**config.mk**
```make
export PLATFORM = ihp-sg13g2
export DESIGN_NAME = lut_gate_seq_flat
export DESIGN_NICKNAME = d
export VERILOG_FILES = /design/src/rtl/lut_gate_seq_if.sv /design/src/rtl/lut_gate_seq.sv /design/src/flat_wrapper.sv
export SDC_FILE = /design/constraint.sdc
export NUM_CORES = 1
export LEC_CHECK = 0
export ABC_AREA = 1
export BUFFER_PORTS_ARGS = -buffer_cell sg13g2_buf_2
export CAP_MARGIN = 20
export CORE_MARGIN = 20
export CORE_UTILIZATION = 53
export DETAILED_ROUTE_END_ITERATION = 8
export PLACE_DENSITY = 0.77
export SLEW_MARGIN = 20
export SYNTH_ARGS = -nofsm -noshare
export SYNTH_HDL_FRONTEND = slang
export SYNTH_SLANG_ARGS = --single-unit
```
**constraint.sdc**
```tcl
create_clock -name clk -period 0.9 [get_ports clk]
set_input_delay 0.045 -clock clk [delete_from_list [all_inputs] [get_ports clk]]
set_output_delay 0.045 -clock clk [all_outputs]
set_load 0.1 [all_outputs]
```
**src/rtl/lut_gate_seq_if.sv**
```systemverilog
// Serial truth-table configuration channel for lut_gate_seq.
// The master offers bits (valid/bit/abort); the slave reports ready and parity errors.
interface lut_gate_seq_if;
  logic cfg_valid;
  logic cfg_bit;
  logic cfg_abort;
  logic cfg_ready;
  logic cfg_err;

  modport master (
    output cfg_valid,
    output cfg_bit,
    output cfg_abort,
    input  cfg_ready,
    input  cfg_err
  );

  modport slave (
    input  cfg_valid,
    input  cfg_bit,
    input  cfg_abort,
    output cfg_ready,
    output cfg_err
  );
endinterface

```
**src/rtl/lut_gate_seq.sv**
```systemverilog
// Runtime-reprogrammable N-input truth-table gate with a settle filter on its output.
// Optional LUT_SEQ_PARITY_EN appends an even-parity bit to each serial table load.
module lut_gate_seq #(
  parameter int unsigned              N_IN       = 3,
  parameter int unsigned              SETTLE     = 4,
  parameter logic [(1<<N_IN)-1:0]     INIT_TABLE = 8'hF0
) (
  input  logic             clk,
  input  logic             rst,
  input  logic [N_IN-1:0]  in,
  lut_gate_seq_if.slave    cfg,
  output logic             out,
  output logic             settled,
  output logic             busy
);

  localparam int unsigned TW  = 1 << N_IN;
  localparam int unsigned CW  = $clog2(SETTLE) + 1;
`ifdef LUT_SEQ_PARITY_EN
  localparam int unsigned L   = TW + 1;
`else
  localparam int unsigned L   = TW;
`endif
  localparam int unsigned BCW = $clog2(L + 1);

  typedef enum logic [1:0] {
    RUN,
    LOAD,
    COMMIT
  } state_e;

  state_e          state_q, state_d;
  logic [TW-1:0]   table_q, table_d;
  logic [N_IN-1:0] in_q, in_d;
  logic [N_IN-1:0] idx;
  logic            raw_q, raw_d;
  logic            out_q, out_d;
  logic [CW-1:0]   cnt_q, cnt_d;
  logic [L-1:0]    shadow_q, shadow_d;
  logic [BCW-1:0]  bitcnt_q, bitcnt_d;
  logic            accept;
  logic            parity_ok;

  always_ff @(posedge clk) begin
    if (rst) begin
      state_q  <= RUN;
      table_q  <= INIT_TABLE;
      in_q     <= '0;
      raw_q    <= INIT_TABLE[TW-1];
      out_q    <= INIT_TABLE[TW-1];
      cnt_q    <= '0;
      shadow_q <= '0;
      bitcnt_q <= '0;
    end else begin
      state_q  <= state_d;
      table_q  <= table_d;
      in_q     <= in_d;
      raw_q    <= raw_d;
      out_q    <= out_d;
      cnt_q    <= cnt_d;
      shadow_q <= shadow_d;
      bitcnt_q <= bitcnt_d;
    end
  end

  // Table bit TW-1-k holds the output for input k, and TW-1-k == ~k in N_IN bits.
  always_comb begin
    in_d  = in;
    idx   = ~in_q;
    raw_d = table_q[idx];
  end

  // Settle filter: out only follows raw after SETTLE consecutive disagreeing cycles.
  always_comb begin
    out_d = out_q;
    cnt_d = cnt_q;
    if (raw_q == out_q) begin
      cnt_d = '0;
    end else if (cnt_q == CW'(SETTLE - 1)) begin
      out_d = raw_q;
      cnt_d = '0;
    end else begin
      cnt_d = cnt_q + 1'b1;
    end
  end

  always_comb begin
`ifdef LUT_SEQ_PARITY_EN
    parity_ok = ~^shadow_q;
`else
    parity_ok = 1'b1;
`endif
  end

  // Next-state process for the configuration FSM and its shadow/bit counter.
  always_comb begin
    state_d  = state_q;
    table_d  = table_q;
    shadow_d = shadow_q;
    bitcnt_d = bitcnt_q;
    accept   = cfg.cfg_valid && cfg.cfg_ready;
    case (state_q)
      RUN: begin
        if (cfg.cfg_abort) begin
          shadow_d = '0;
          bitcnt_d = '0;
        end else if (accept) begin
          shadow_d = {shadow_q[L-2:0], cfg.cfg_bit};
          bitcnt_d = BCW'(1);
          state_d  = LOAD;
        end
      end
      LOAD: begin
        if (cfg.cfg_abort) begin
          shadow_d = '0;
          bitcnt_d = '0;
          state_d  = RUN;
        end else if (accept) begin
          shadow_d = {shadow_q[L-2:0], cfg.cfg_bit};
          bitcnt_d = bitcnt_q + 1'b1;
          if (bitcnt_q == BCW'(L - 1)) begin
            state_d = COMMIT;
          end
        end
      end
      COMMIT: begin
        if (parity_ok) begin
          table_d = shadow_q[L-1 -: TW];
        end
        shadow_d = '0;
        bitcnt_d = '0;
        state_d  = RUN;
      end
      default: begin
        state_d = RUN;
      end
    endcase
  end

  // Output process: ready/busy/err decode purely from state and abort.
  always_comb begin
    cfg.cfg_ready = (state_q != COMMIT) && !cfg.cfg_abort;
    cfg.cfg_err   = 1'b0;
`ifdef LUT_SEQ_PARITY_EN
    cfg.cfg_err   = (state_q == COMMIT) && !parity_ok;
`endif
    busy          = (state_q == LOAD) || (state_q == COMMIT);
    out           = out_q;
    settled       = (raw_q == out_q);
  end

endmodule

```
**src/flat_wrapper.sv**
```systemverilog
// flat-port wrapper written by rule: the top's interface ports become plain ports
module lut_gate_seq_flat 
#(
  parameter int unsigned              N_IN       = 3,
  parameter int unsigned              SETTLE     = 4,
  parameter logic [(1<<N_IN)-1:0]     INIT_TABLE = 8'hF0
)
  (clk, rst, in, out, settled, busy, cfg_cfg_valid, cfg_cfg_bit, cfg_cfg_abort, cfg_cfg_ready, cfg_cfg_err);
  lut_gate_seq_if cfg_i ();
  input  logic clk;
  input  logic rst;
  input  logic [N_IN-1:0] in;
  output logic out;
  output logic settled;
  output logic busy;
  input wire logic [$bits(cfg_i.cfg_valid)-1:0] cfg_cfg_valid;
  input wire logic [$bits(cfg_i.cfg_bit)-1:0] cfg_cfg_bit;
  input wire logic [$bits(cfg_i.cfg_abort)-1:0] cfg_cfg_abort;
  output wire logic [$bits(cfg_i.cfg_ready)-1:0] cfg_cfg_ready;
  output wire logic [$bits(cfg_i.cfg_err)-1:0] cfg_cfg_err;
  assign cfg_i.cfg_valid = cfg_cfg_valid;
  assign cfg_i.cfg_bit = cfg_cfg_bit;
  assign cfg_i.cfg_abort = cfg_cfg_abort;
  assign cfg_cfg_ready = cfg_i.cfg_ready;
  assign cfg_cfg_err = cfg_i.cfg_err;
  lut_gate_seq #(.N_IN(N_IN), .SETTLE(SETTLE), .INIT_TABLE(INIT_TABLE)) u_core (.clk(clk), .rst(rst), .in(in), .cfg(cfg_i), .out(out), .settled(settled), .busy(busy));
endmodule
```
Word-level counts from Yosys, hierarchy flattened
Index checks and enable logic that the tools add are counted.
W data, S select, Z words.
- bits in registers: 30
- word-level logic and storage cells: 54
- add/subtract/negate cells: 2
- magnitude comparators: 1
- equality and inequality tests: 12
- multiplexer cells: 16
- bitwise logic cells: 2
- reductions and logical operators: 13
- operators with widths (operator ; count):
    $mux W4 ; 4
    $mux W8 ; 2
    $pmux W8 S2 ; 1
    $pmux W4 S3 ; 1
    $mux W2 ; 5
    $ne A3 B2 Y1 const B ; 3
    $add A4 B1 Y4 const B ; 1
    $eq A4 B3 Y1 const B ; 1
    $lt A3 B4 Y1 const B ; 1
    $ne A2 B2 Y1 const B ; 2
    $pmux W2 S2 ; 1
    $reduce_and A2 Y1 ; 2
    $reduce_and A4 Y1 ; 1
    $add A3 B1 Y3 const B ; 1
    $bmux W1 S3 ; 1
    $eq A3 B2 Y1 const B ; 1
    $ne A3 B1 Y1 const B ; 1
    $not A3 Y3 ; 1
    $reduce_and A3 Y1 ; 1
    $reduce_bool A3 Y1 ; 1
    $reduce_or A3 Y1 ; 1
    $eq A2 B1 Y1 const B ; 1
    $eq A2 B2 Y1 const B ; 1
    $logic_and A1 B1 Y1 ; 2
    other kinds (9) ; 9

Depth between registers and ports, before layout
Gate-level depths: netlist (run 1).
- depth after elaboration: 6
- depth in mapped cells: 9

Least setup slack after synthesis (run 1)
No wires, ideal clock.
- kind: reg2reg
- start point: reg u_core.out_q (netlist: u_core.out)
- end point: reg u_core.cnt_q[1]
- setup time: 0.124 ns
- arrival time: 1.515 ns
- data required time: 0.776 ns
- path slack: -0.739 ns
- cell stages (with the launch flop): 5
- path through: dfrbpq_1 > xnor2_1 > nor2_1 > o21ai_1 > a21oi_1
- longest elaborated chain between the ends: 2
- ends and longest elaborated chain (item ; line ; text):
    start, declared ; lut_gate_seq.sv:37 ; logic out_q, out_d;
    start signal, assigned ; lut_gate_seq.sv:50 ; out_q <= INIT_TABLE[TW-1];
    start signal, assigned ; lut_gate_seq.sv:59 ; out_q <= out_d;
    $eq A1 B1 Y1 ; n/a ;
    net settled ; flat_wrapper.sv:14 ; output logic settled;
    $reduce_or A3 Y1 (no source line) ; n/a ;
    end signal, assigned ; lut_gate_seq.sv:60 ; cnt_q <= cnt_d;
    end, declared ; lut_gate_seq.sv:38 ; logic [CW-1:0] cnt_q, cnt_d;
The timed path passes the listed nets, and every way through them passes these cells.
A chain may end at the register's enable or synchronous reset.

Worst setup path after layout (run 1)
- start point: reg u_core.state_q[1]
- end point: reg u_core.bitcnt_q[3]
- longest elaborated chain between the ends: 5
- elaborated cells on any way between the ends: 11
- classes of those cells: eq/ne: 5; mux: 1; reduce/logical: 5
- ends and longest elaborated chain (item ; line ; text):
    start, declared ; lut_gate_seq.sv:32 ; state_e state_q, state_d;
    start signal, assigned ; lut_gate_seq.sv:55 ; state_q <= state_d;
    $ne A2 B2 Y1 ; lut_gate_seq.sv:142 ; cfg.cfg_ready = (state_q != COMMIT) && !cfg.cfg_abort;
    $logic_and A1 B1 Y1 ; lut_gate_seq.sv:142 ;
    $logic_and A1 B1 Y1 ; lut_gate_seq.sv:101 ; accept = cfg.cfg_valid && cfg.cfg_ready;
    $ne A3 B2 Y1 (no source line) ; n/a ;
    $reduce_and A3 Y1 (no source line) ; n/a ;
    end signal, assigned ; lut_gate_seq.sv:62 ; bitcnt_q <= bitcnt_d;
    end, declared ; lut_gate_seq.sv:40 ; logic [BCW-1:0] bitcnt_q, bitcnt_d;
Several ways; a longest one is shown, not always the timed one.

==> results.py, run 1 <==
metrics = {
    "grt": {
        "overflow": 0,
        "grt_usage": 0.05624,
        "grt_pass1_wl_mm": 7.718,
        "grt_pass1_vias": 1339,
        "grt_max_degree": 9,
        "antenna_found_initial": 0,
    },
    "clock_network": {
        "clk_latency_ns": 0.21,
        "cts_tree": "built",
        "cts_root_buf": "buf_4",
        "cts_made_buffers": 9,
        "htree_num_levels": 3,
        "clk_pin_slew_ns": 0.04,
        "cts_max_path_buffers": 2,
        "cts_sinks": 30,
    },
    "critical_path": {
        "arrival_ns": 0.98,
        "cp_data_required_time_ns": 0.99,
        "end_kind": "flip-flop",
        "cp_slowest_cell": "dfrbpq_2",
        "crit_type": "flip-flop to flip-flop",
        "regToRegStartpoint": "u_core.state_q[1]$_SDFFE_PP0P_",
        "r2r_end": "u_core.bitcnt_q[3]$_SDFFE_PP0P_",
        "cp_cell_sequence": "nor2_2, buf_2, nand2_2, buf_1, nor2_1, nand2_1, a21oi_2",
        "rrSetupSlack_ns": 0.01,
        "crit_path_start": "u_core.state_q[1]$_SDFFE_PP0P_",
        "critPathMaxFanout": 5,
        "critPathCapture": "u_core.bitcnt_q[3]$_SDFFE_PP0P_",
        "cp-start-kind": "flip-flop",
        "r2r.worst_path.cells": 7,
        "critical_path.max_stage_delay_ns": 0.21,
    },
    "logic_synthesis": {
        "synthesis.area_um2": 2825,
        "synth_top_area_share": 0.5202,
        "yosys.area.top_type": "dfrbpq_1",
        "synth_area_per_cell_um2": 15.61,
        "synth-seq-cells": 30,
        "synthFlopType": "dfrbpq_1",
        "syn_inst": 181,
        "ys_seq_area_frac": 0.5202,
        "yosys_warnings": 1,
        "yosys-top-cells-area": "dfrbpq_1, nand2_1, a21oi_2",
        "synth.distinct_cells": 24,
    },
    "sta": {
        "hold_viol_final": 0,
        "rsz0062_at_grt": "true",
        "max_freq_mhz": 1129,
        "fin_crit_sh": 0.9843,
        "fin_crit_ns": 0.8859,
        "finalSetupTns_ns": 0,
        "worst-slew-pin-transition_ns": 0.2152,
        "clock_skew_ns": 0.004556,
        "fanout_violations": 0,
        "setup_viol_count_final": 0,
        "drv_slew": 0,
        "fin_hold_ws_ns": 0.01852,
        "relSlewSlack": 0.9142,
    },
    "layout": {
        "drive_gt1_frac": 0.2578,
        "fin_nets": 260,
        "antennaDiodeCount": 0,
        "final_common_cell": "tiehi",
        "syn2layout_area_growth_pct": 25.88,
        "final_cell_mix": "tiehi, nand2_1, dfrbpq_1",
    },
    "pwr": {
        "powerDensity_nw_per_um2": 786.1,
        "seq_power_share": 0.645,
        "power_frac_clock": 0.268,
        "power_switching_mw": 0.4934,
        "comb_power_share": 0.086,
        "internal_power_mw": 2.302,
        "swShare": 0.1765,
        "irDropWorstVdd_mv": 6.846,
        "p_leak_nw": 106.1,
    },
    "placed_design": {
        "dp.final_hpwl_mm": 3.554,
        "place.gp.congestion": 0.4733,
        "portBuffers": 11,
    },
    "floorplan": {
        "core.rowCount": 18,
        "core-area_um2": 4932,
        "die-area_um2": 12770,
        "die_h_um": 113.0,
        "tap_cells": 0,
        "start_util": 0.5728,
        "die_w_um": 113.0,
        "num_io_pins": 13,
    },
    "detailed_routing": {
        "drtPass1Iterations": 4,
        "ant_nets": 0,
        "wl_per_cell_um": 18.88,
        "drc": 0,
        "wirelength_mm": 4.833,
        "drt_first_iter_violations": 102,
        "via_count": 1325,
        "vias_per_cell": 5.176,
    },
    "status": {
        "status": "finished clean",
    },
    "run": {
        "maxCapViolCount": 0,
    },
    "worst_hold_path": {
        "hold_class": "primary input to flip-flop",
    },
}
==> metrics by stage <==
step	area, µm²	instances	setup slack, ns	total power, mW	util
floorplan	3059	210	-0.5315	1.962	-
global placement	3181	230	0.04484	2.008	0.6450
detailed placement	3181	230	0.01679	2.016	0.6450
CTS	3447	248	0.005434	2.797	0.6990
global route	3556	256	-0.04672	2.894	0.7211
finish	3556	256	0.01411	2.796	0.7211
==> cells in the mapped netlist, types with 2 or more instances <==
cell	n
a21oi_1	13
a21oi_2	10
and2_1	4
buf_1	3
dfrbpq_1	30
inv_1	22
nand2_1	33
nand2_2	12
nand3_1	11
nor2_1	10
nor2_2	2
nor2b_1	4
nor3_1	6
o21ai_1	11
==> power groups by stage <==
stage | clock network [mW] | logic, mW | registers, mW
after global routing | 0.828 | 0.263 | 1.80
after CTS | 0.771 | 0.222 | 1.80
final | 0.749 | 0.242 | 1.80
after floorplan | 0 | 0.140 | 1.82
after global placement | 0 | 0.188 | 1.82
after detailed placement | 0 | 0.195 | 1.82
==> critical path: cells and delay by family, from the launching register on <==
family	cells	cell delay (ns)
and+or+nand+nor	4	0.30
DFF	1	0.21
buffers and inverters	2	0.19
AOI/OAI and AO/OA	1	0.06
==> sequential cells by signal (all words and copies together), names as in the netlist <==
name,count
u_core.cnt_q,3
u_core.in_q,3
u_core.out,1
u_core.raw_q,1
u_core.state_q,2
u_core.table_q,8
u_core.bitcnt_q,4
u_core.shadow_q,8
==> how the worst min path moves through the flow <==
stage / startpoint / to / slack [ns] / cells after the start
after floorplan: in[0] / u_core.in_q[0]$_SDFF_PP0_ / 0.14 / 1
after global placement: in[2] / u_core.in_q[2]$_SDFF_PP0_ / 0.20 / 2
after detailed placement: in[2] / u_core.in_q[2]$_SDFF_PP0_ / 0.20 / 2
after CTS: rst / u_core.in_q[0]$_SDFF_PP0_ / 0.01 / 2
after global routing: rst / u_core.in_q[0]$_SDFF_PP0_ / 0.02 / 2
final: rst / u_core.in_q[0]$_SDFF_PP0_ / 0.02 / 2
==> cell type report <==
class / count / area, µm²
Clock buffer: 13 / 159.7
Clock inverter: 2 / 10.89
Fill cell: 236 / 1375
Inverter: 22 / 123.4
Multi-Input combinational cell: 120 / 1141
Sequential cell: 30 / 1475
Tie cell: 31 / 225.0
Timing Repair Buffer: 38 / 420.9
==> metal layers <==
layer   vias to the layer above  track usage  wire length (µm)
Metal5                        -            0                 0
Metal4                        0            0                96
Metal3                       21      0.08563              1959
Metal2                      590       0.1472              2777
Metal1                      714            -                 -
==> cells by family after synthesis <==
| group | after synthesis | share of synthesized area |
|---|---|---|
| compound gates | 35 | 0.1323 |
| xor+xnor | 2 | 0.01028 |
| buf+inv | 29 | 0.08285 |
| flops | 30 | 0.5202 |
| other cells | 2 | 0.005138 |
| simple gates | 83 | 0.2492 |
==> what timing repair did <==
| item | CTS | global route |
|---|---|---|
| gates resized for setup | 7 | 14 |
| endpoints found under the hold margin | 3 | 0 |
| hold buffers | 3 | 0 |
| setup endpoints to repair | 3 | 15 |
| pin swaps | 2 | 5 |
| setup buffers | 0 | 8 |
(Power assumes the default switching activity.)
==> run 2: changes to the inputs <==
--- a/config.mk
+++ b/config.mk
@@ -8,7 +8,6 @@
 export ABC_AREA = 1
 export BUFFER_PORTS_ARGS = -buffer_cell sg13g2_buf_2
 export CAP_MARGIN = 20
-export CORE_MARGIN = 20
 export CORE_UTILIZATION = 53
 export DETAILED_ROUTE_END_ITERATION = 8
 export PLACE_DENSITY = 0.77
==> results.py, run 2 (synthesis results as in run 1) <==
metrics = {
    "sta": {
        "setup_slack_ns": -0.007456,
        "worst-slew-pin-transition_ns": 0.2150,
        "fin_crit_ns": 0.9075,
        "max_freq_mhz": 1102,
        "setup_viol_count_final": 6,
        "fanout_violations": 0,
        "relSlewSlack": 0.9143,
        "fin_crit_sh": 1.008,
        "drv_slew": 0,
        "clock_skew_ns": 0.004592,
        "hold_viol_final": 0,
        "rsz0062_at_grt": "true",
    },
    "clock_network": {
        "cts_max_path_buffers": 2,
        "clk_pin_slew_ns": 0.04,
        "htree_num_levels": 3,
        "cts_made_buffers": 9,
        "clk_latency_ns": 0.21,
        "cts_tree": "built",
        "cts_sinks": 30,
        "cts_root_buf": "buf_4",
    },
    "detailed_routing": {
        "wl_per_cell_um": 18.58,
        "ant_nets": 0,
        "vias_per_cell": 5.220,
        "drt_first_iter_violations": 158,
        "via_count": 1352,
        "top_layer": "Metal4",
        "metal2_length_mm": 2.831,
        "wirelength_mm": 4.811,
        "drc": 0,
        "route.metal3.wl_mm": 1.808,
        "metal4_length_um": 171,
        "drtPass1Iterations": 4,
    },
    "critical_path": {
        "crit_buf_inv": 2,
        "cp_slowest_cell": "dfrbpq_2",
        "crit_type": "flip-flop to flip-flop",
        "critical_path.max_stage_delay_ns": 0.22,
        "cp_top_family": "buffers and inverters",
        "arrival_ns": 1.00,
        "cp_data_required_time_ns": 0.99,
        "end_kind": "flip-flop",
        "cp-start-kind": "flip-flop",
        "cp_cell_sequence": "nor2_2, buf_1, a22oi_1, buf_4, nand2_1, a21oi_2",
        "regToRegStartpoint": "u_core.state_q[1]$_SDFFE_PP0P_",
        "crit_path_start": "u_core.state_q[1]$_SDFFE_PP0P_",
        "critPathMaxFanout": 8,
    },
    "floorplan": {
        "core-area_um2": 4932,
        "start_util": 0.5728,
        "die_w_um": 108.0,
        "num_io_pins": 13,
        "die-area_um2": 11670,
        "tap_cells": 0,
        "die_h_um": 108.0,
        "core.rowCount": 18,
    },
    "layout": {
        "design_area_um2": 3509,
        "final_cell_mix": "tiehi, nand2_1, buf_1",
        "syn2layout_area_growth_pct": 24.21,
        "reg_top3": "u_core.shadow_q: 8 flops, u_core.table_q: 8 flops, u_core.bitcnt_q: 4 flops",
        "nFillCells": 240,
        "antennaDiodeCount": 0,
        "layoutNonFillerInstCount": 259,
        "final_common_cell": "tiehi",
        "fin_nets": 263,
        "drive_gt1_frac": 0.2239,
    },
    "grt": {
        "grt_usage": 0.05953,
        "grt_pass1_wl_mm": 7.754,
        "antenna_found_initial": 0,
        "grt_max_degree": 9,
        "overflow": 0,
        "grt_pass1_vias": 1311,
    },
    "placed_design": {
        "dp.cells": 229,
        "dp.final_hpwl_mm": 3.571,
        "dpl_cell_area_um2": 3148,
        "portBuffers": 11,
        "place.gp.congestion": 0.4598,
    },
    "pwr": {
        "irDropWorstVdd_mv": 4.814,
        "p_leak_nw": 106.5,
        "p_total_mw": 2.775,
        "powerDensity_nw_per_um2": 790.7,
    },
    "worst_hold_path": {
        "hold_class": "primary input to flip-flop",
        "holdCritStartpoint": "rst",
    },
    "status": {
        "violations": "setup timing",
        "status": "complete, but fails checks",
    },
    "run": {
        "maxCapViolCount": 0,
    },
}
==> run 2: cell count changes in the layout (fill, tap and decap cells not counted), sizes merged <==
cell  change
buf       +3
==> run 2: timing repair <==
item | CTS | global route
gates cloned | 0 | 0
setup buffers | 4 | 8
hold buffers | 3 | 0
pin swaps | 2 | 3
resized for setup | 1 | 12
endpoints found under the setup margin | 12 | 22
hold endpoints to repair | 3 | 0
==> run 2: layout make-up <==
class	instances	area [µm²]	share of cell area
Sequential cell	30	1475	0.4204
Multi-Input combinational cell	120	1129	0.3216
Timing Repair Buffer	41	386.5	0.1101
Tie cell	31	225.0	0.06412
Clock buffer	13	159.7	0.04550
Inverter	22	123.4	0.03516
Clock inverter	2	10.89	0.003102
==> run 2: worst register-to-register path, delay by kind of cell (launching register included) <==
| family | cells | stage delay, ns |
|---|---|---|
| buffers and inverters | 2 | 0.24 |
| DFF | 1 | 0.22 |
| and+or+nand+nor | 2 | 0.14 |
| AOI/OAI and AO/OA | 2 | 0.19 |
==> run 2: power by group <==
| part | total (mW) | internal [mW] | switching, mW |
|---|---|---|---|
| combinational | 0.226 | 0.0772 | 0.149 |
| clock | 0.742 | 0.421 | 0.320 |
| sequential | 1.81 | 1.79 | 0.0142 |
==> run 2: path summary, 6_finish.rpt <==
| check | to | slack [ns] | cells past startpoint |
|---|---|---|---|
| worst max register to register | u_core.shadow_q[0]$_SDFFE_PP0P_ | -0.007 | 6 |
| worst min-delay path | u_core.cnt_q[0]$_SDFF_PP0_ | 0.03 | 2 |
| worst max-delay path | u_core.shadow_q[0]$_SDFFE_PP0P_ | -0.007 | 6 |
| worst min register to register | u_core.cnt_q[0]$_SDFF_PP0_ | 0.27 | 1 |
==> run 2: per-stage QoR <==
step                worst slack, ns    util  hold WS [ns]  setup TNS [ns]
finish                    -0.007456  0.7116       0.02831        -0.02008
detailed placement         -0.03446  0.6383        0.2012         -0.1288
CTS                        0.003446  0.6891       0.02218               0
global placement            0.03988  0.6383        0.2000               0
global route               -0.06410  0.7116       0.02169         -0.6748
floorplan                   -0.5315       -        0.1351          -1.814
==> run 2: metal layers <==
layer,GRT usage,up-vias
Metal3,0.07937,43
Metal4,0,0
Metal2,0.1713,586
Metal5,0,-
Metal1,-,723
==> run 3: changes to the inputs <==
--- a/config.mk
+++ b/config.mk
@@ -8,9 +8,11 @@
 export ABC_AREA = 1
 export BUFFER_PORTS_ARGS = -buffer_cell sg13g2_buf_2
 export CAP_MARGIN = 20
-export CORE_UTILIZATION = 53
+export CORE_MARGIN = 30
+export CORE_UTILIZATION = 54
+export CTS_BUF_LIST = sg13g2_buf_4 sg13g2_buf_8
 export DETAILED_ROUTE_END_ITERATION = 8
-export PLACE_DENSITY = 0.77
+export PLACE_DENSITY = 0.78
 export SLEW_MARGIN = 20
 export SYNTH_ARGS = -nofsm -noshare
 export SYNTH_HDL_FRONTEND = slang
==> results.py, run 3 (synthesis results as in run 1) <==
metrics = {
    "detailed_routing": {
        "drt_first_iter_violations": 61,
        "via_count": 1259,
        "vias_per_cell": 4.976,
        "drc": 0,
        "route.metal3.wl_mm": 1.821,
        "ant_nets": 0,
        "drtPass1Iterations": 4,
        "metal2_length_mm": 2.576,
        "metal4_length_um": 79,
        "wirelength_mm": 4.478,
        "wl_per_cell_um": 17.70,
    },
    "sta": {
        "rsz0062_at_grt": "true",
        "relSlewSlack": 0.9139,
        "fin_crit_ns": 0.8768,
        "drv_slew": 0,
        "setup_slack_ns": 0.02321,
        "fin_hold_ws_ns": 0.03667,
        "fanout_violations": 0,
        "max_freq_mhz": 1141,
        "clock_skew_ns": 0.006956,
        "worst-slew-pin-transition_ns": 0.2159,
        "hold_viol_final": 0,
        "fin_crit_sh": 0.9742,
        "setup_viol_count_final": 0,
    },
    "critical_path": {
        "regToRegStartpoint": "u_core.state_q[1]$_SDFFE_PP0P_",
        "end_kind": "flip-flop",
        "r2r.worst_path.cells": 6,
        "rrSetupSlack_ns": 0.02,
        "cp-start-kind": "flip-flop",
        "r2r_end": "u_core.shadow_q[0]$_SDFFE_PP0P_",
        "crit_type": "flip-flop to flip-flop",
        "arrival_ns": 0.97,
        "cp_data_required_time_ns": 0.99,
        "critPathMaxFanout": 7,
    },
    "pwr": {
        "irDropWorstVdd_mv": 3.355,
        "internal_power_mw": 2.252,
        "seq_power_share": 0.661,
        "power_switching_mw": 0.4774,
        "swShare": 0.1749,
        "comb_power_share": 0.080,
        "power_frac_clock": 0.259,
        "powerDensity_nw_per_um2": 785.6,
        "p_leak_nw": 120.9,
    },
    "floorplan": {
        "die-area_um2": 17510,
        "core-area_um2": 5171,
        "num_io_pins": 13,
        "start_util": 0.5463,
        "tap_cells": 0,
        "core.rowCount": 19,
        "die_h_um": 132.3,
        "die_w_um": 132.3,
    },
    "layout": {
        "final_common_cell": "nand2_1",
        "drive_gt1_frac": 0.2213,
        "post-route-util": 0.6719,
        "nFillCells": 274,
        "antennaDiodeCount": 0,
        "layoutNonFillerInstCount": 253,
        "syn2layout_area_growth_pct": 22.99,
        "reg_top3": "u_core.shadow_q: 8 flops, u_core.table_q: 8 flops, u_core.bitcnt_q: 4 flops",
        "design_area_um2": 3475,
        "fin_nets": 257,
        "final_cell_mix": "nand2_1, tiehi, inv_1, dfrbpq_1, buf_1",
    },
    "placed_design": {
        "dpl_cell_area_um2": 3152,
        "portBuffers": 11,
        "place.gp.congestion": 0.4762,
        "dp.cells": 229,
        "dp.final_hpwl_mm": 3.426,
        "dpl_worst_slack_ns": -0.005828,
    },
    "grt": {
        "grt_pass1_vias": 1309,
        "grt_pass1_wl_mm": 7.329,
        "grt_usage": 0.03773,
        "antenna_found_initial": 0,
        "grt_max_degree": 9,
        "overflow": 0,
    },
    "worst_hold_path": {
        "hold_class": "primary input to flip-flop",
        "hold_end": "u_core.bitcnt_q[0]$_SDFFE_PP0P_",
        "holdCritStartpoint": "cfg_cfg_valid",
        "hold-path-cell-count": 3,
    },
    "clock_network": {
        "cts_root_buf": "buf_4",
        "clk_latency_ns": 0.22,
        "cts_made_buffers": 9,
        "cts_tree": "built",
        "htree_num_levels": 3,
        "clk_pin_slew_ns": 0.04,
        "cts_sinks": 30,
        "cts_max_path_buffers": 2,
    },
    "status": {
        "status": "finished clean",
    },
    "run": {
        "maxCapViolCount": 0,
    },
}
[run 3: worst max-delay path by stage]
stage | from | end | slack, ns | cells after the start
after detailed placement | u_core.state_q[1]$_SDFFE_PP0P_ | u_core.shadow_q[1]$_SDFFE_PP0P_ | -0.006 | 6
after global routing | u_core.state_q[0]$_SDFFE_PP0P_ | u_core.state_q[1]$_SDFFE_PP0P_ | -0.04 | 8
after floorplan | u_core.out$_SDFFE_PP1P_ | u_core.cnt_q[1]$_SDFF_PP0_ | -0.53 | 4
after CTS | u_core.state_q[0]$_SDFFE_PP0P_ | busy | 0.003 | 2
final | u_core.state_q[1]$_SDFFE_PP0P_ | u_core.shadow_q[0]$_SDFFE_PP0P_ | 0.02 | 6
after global placement | u_core.state_q[1]$_SDFFE_PP0P_ | u_core.shadow_q[2]$_SDFFE_PP0P_ | 0.04 | 6
[run 3: final cells by class]
type / instances / area (µm²) / area share
clock buffers: 9 / 130.6 / 0.03760
clock inverters: 6 / 32.66 / 0.009399
inverters: 22 / 121.6 / 0.03499
multi-input cells: 120 / 1114 / 0.3206
flip-flops and latches: 30 / 1475 / 0.4245
tie cells: 31 / 225.0 / 0.06475
repair buffers: 35 / 375.6 / 0.1081
[run 3: critical path: stages (launching register included)]
cell      delay (ns)
dfrbpq_2        0.21
nor2_2          0.12
nand2_2         0.09
o21ai_1         0.06
buf_4           0.16
nand2_2         0.06
a21oi_2         0.05
[run 3: through the flow]
stage | power, mW | setup TNS (ns)
floorplan | 1.962 | -1.814
global placement | 2.010 | 0
detailed placement | 2.012 | -0.008447
CTS | 2.733 | 0
global route | 2.831 | -0.1919
finish | 2.730 | 0
[run 3: power groups by stage]
stage,registers [mW],logic (mW),clock network (mW)
2_1_floorplan,1.82,0.140,0
3_3_place_gp,1.82,0.188,0
3_5_place_dp,1.82,0.190,0
4_1_cts,1.80,0.206,0.725
5_1_grt,1.80,0.239,0.788
6_report,1.80,0.217,0.708
[run 3: layer usage]
layer	global-route usage	part of all wire	up-vias
Metal1	-	-	716
Metal5	0	0	-
Metal4	0	0.018	0
Metal2	0.09445	0.58	531
Metal3	0.06034	0.41	12
[run 3: repair_timing]
action / 4_1_cts / 5_1_grt
resized for setup: 3 / 5
endpoints found under the setup margin: 8 / 16
setup buffers: 0 / 5
hold buffers: 4 / 0
hold endpoints to repair: 4 / 0
pin swaps: 1 / 12
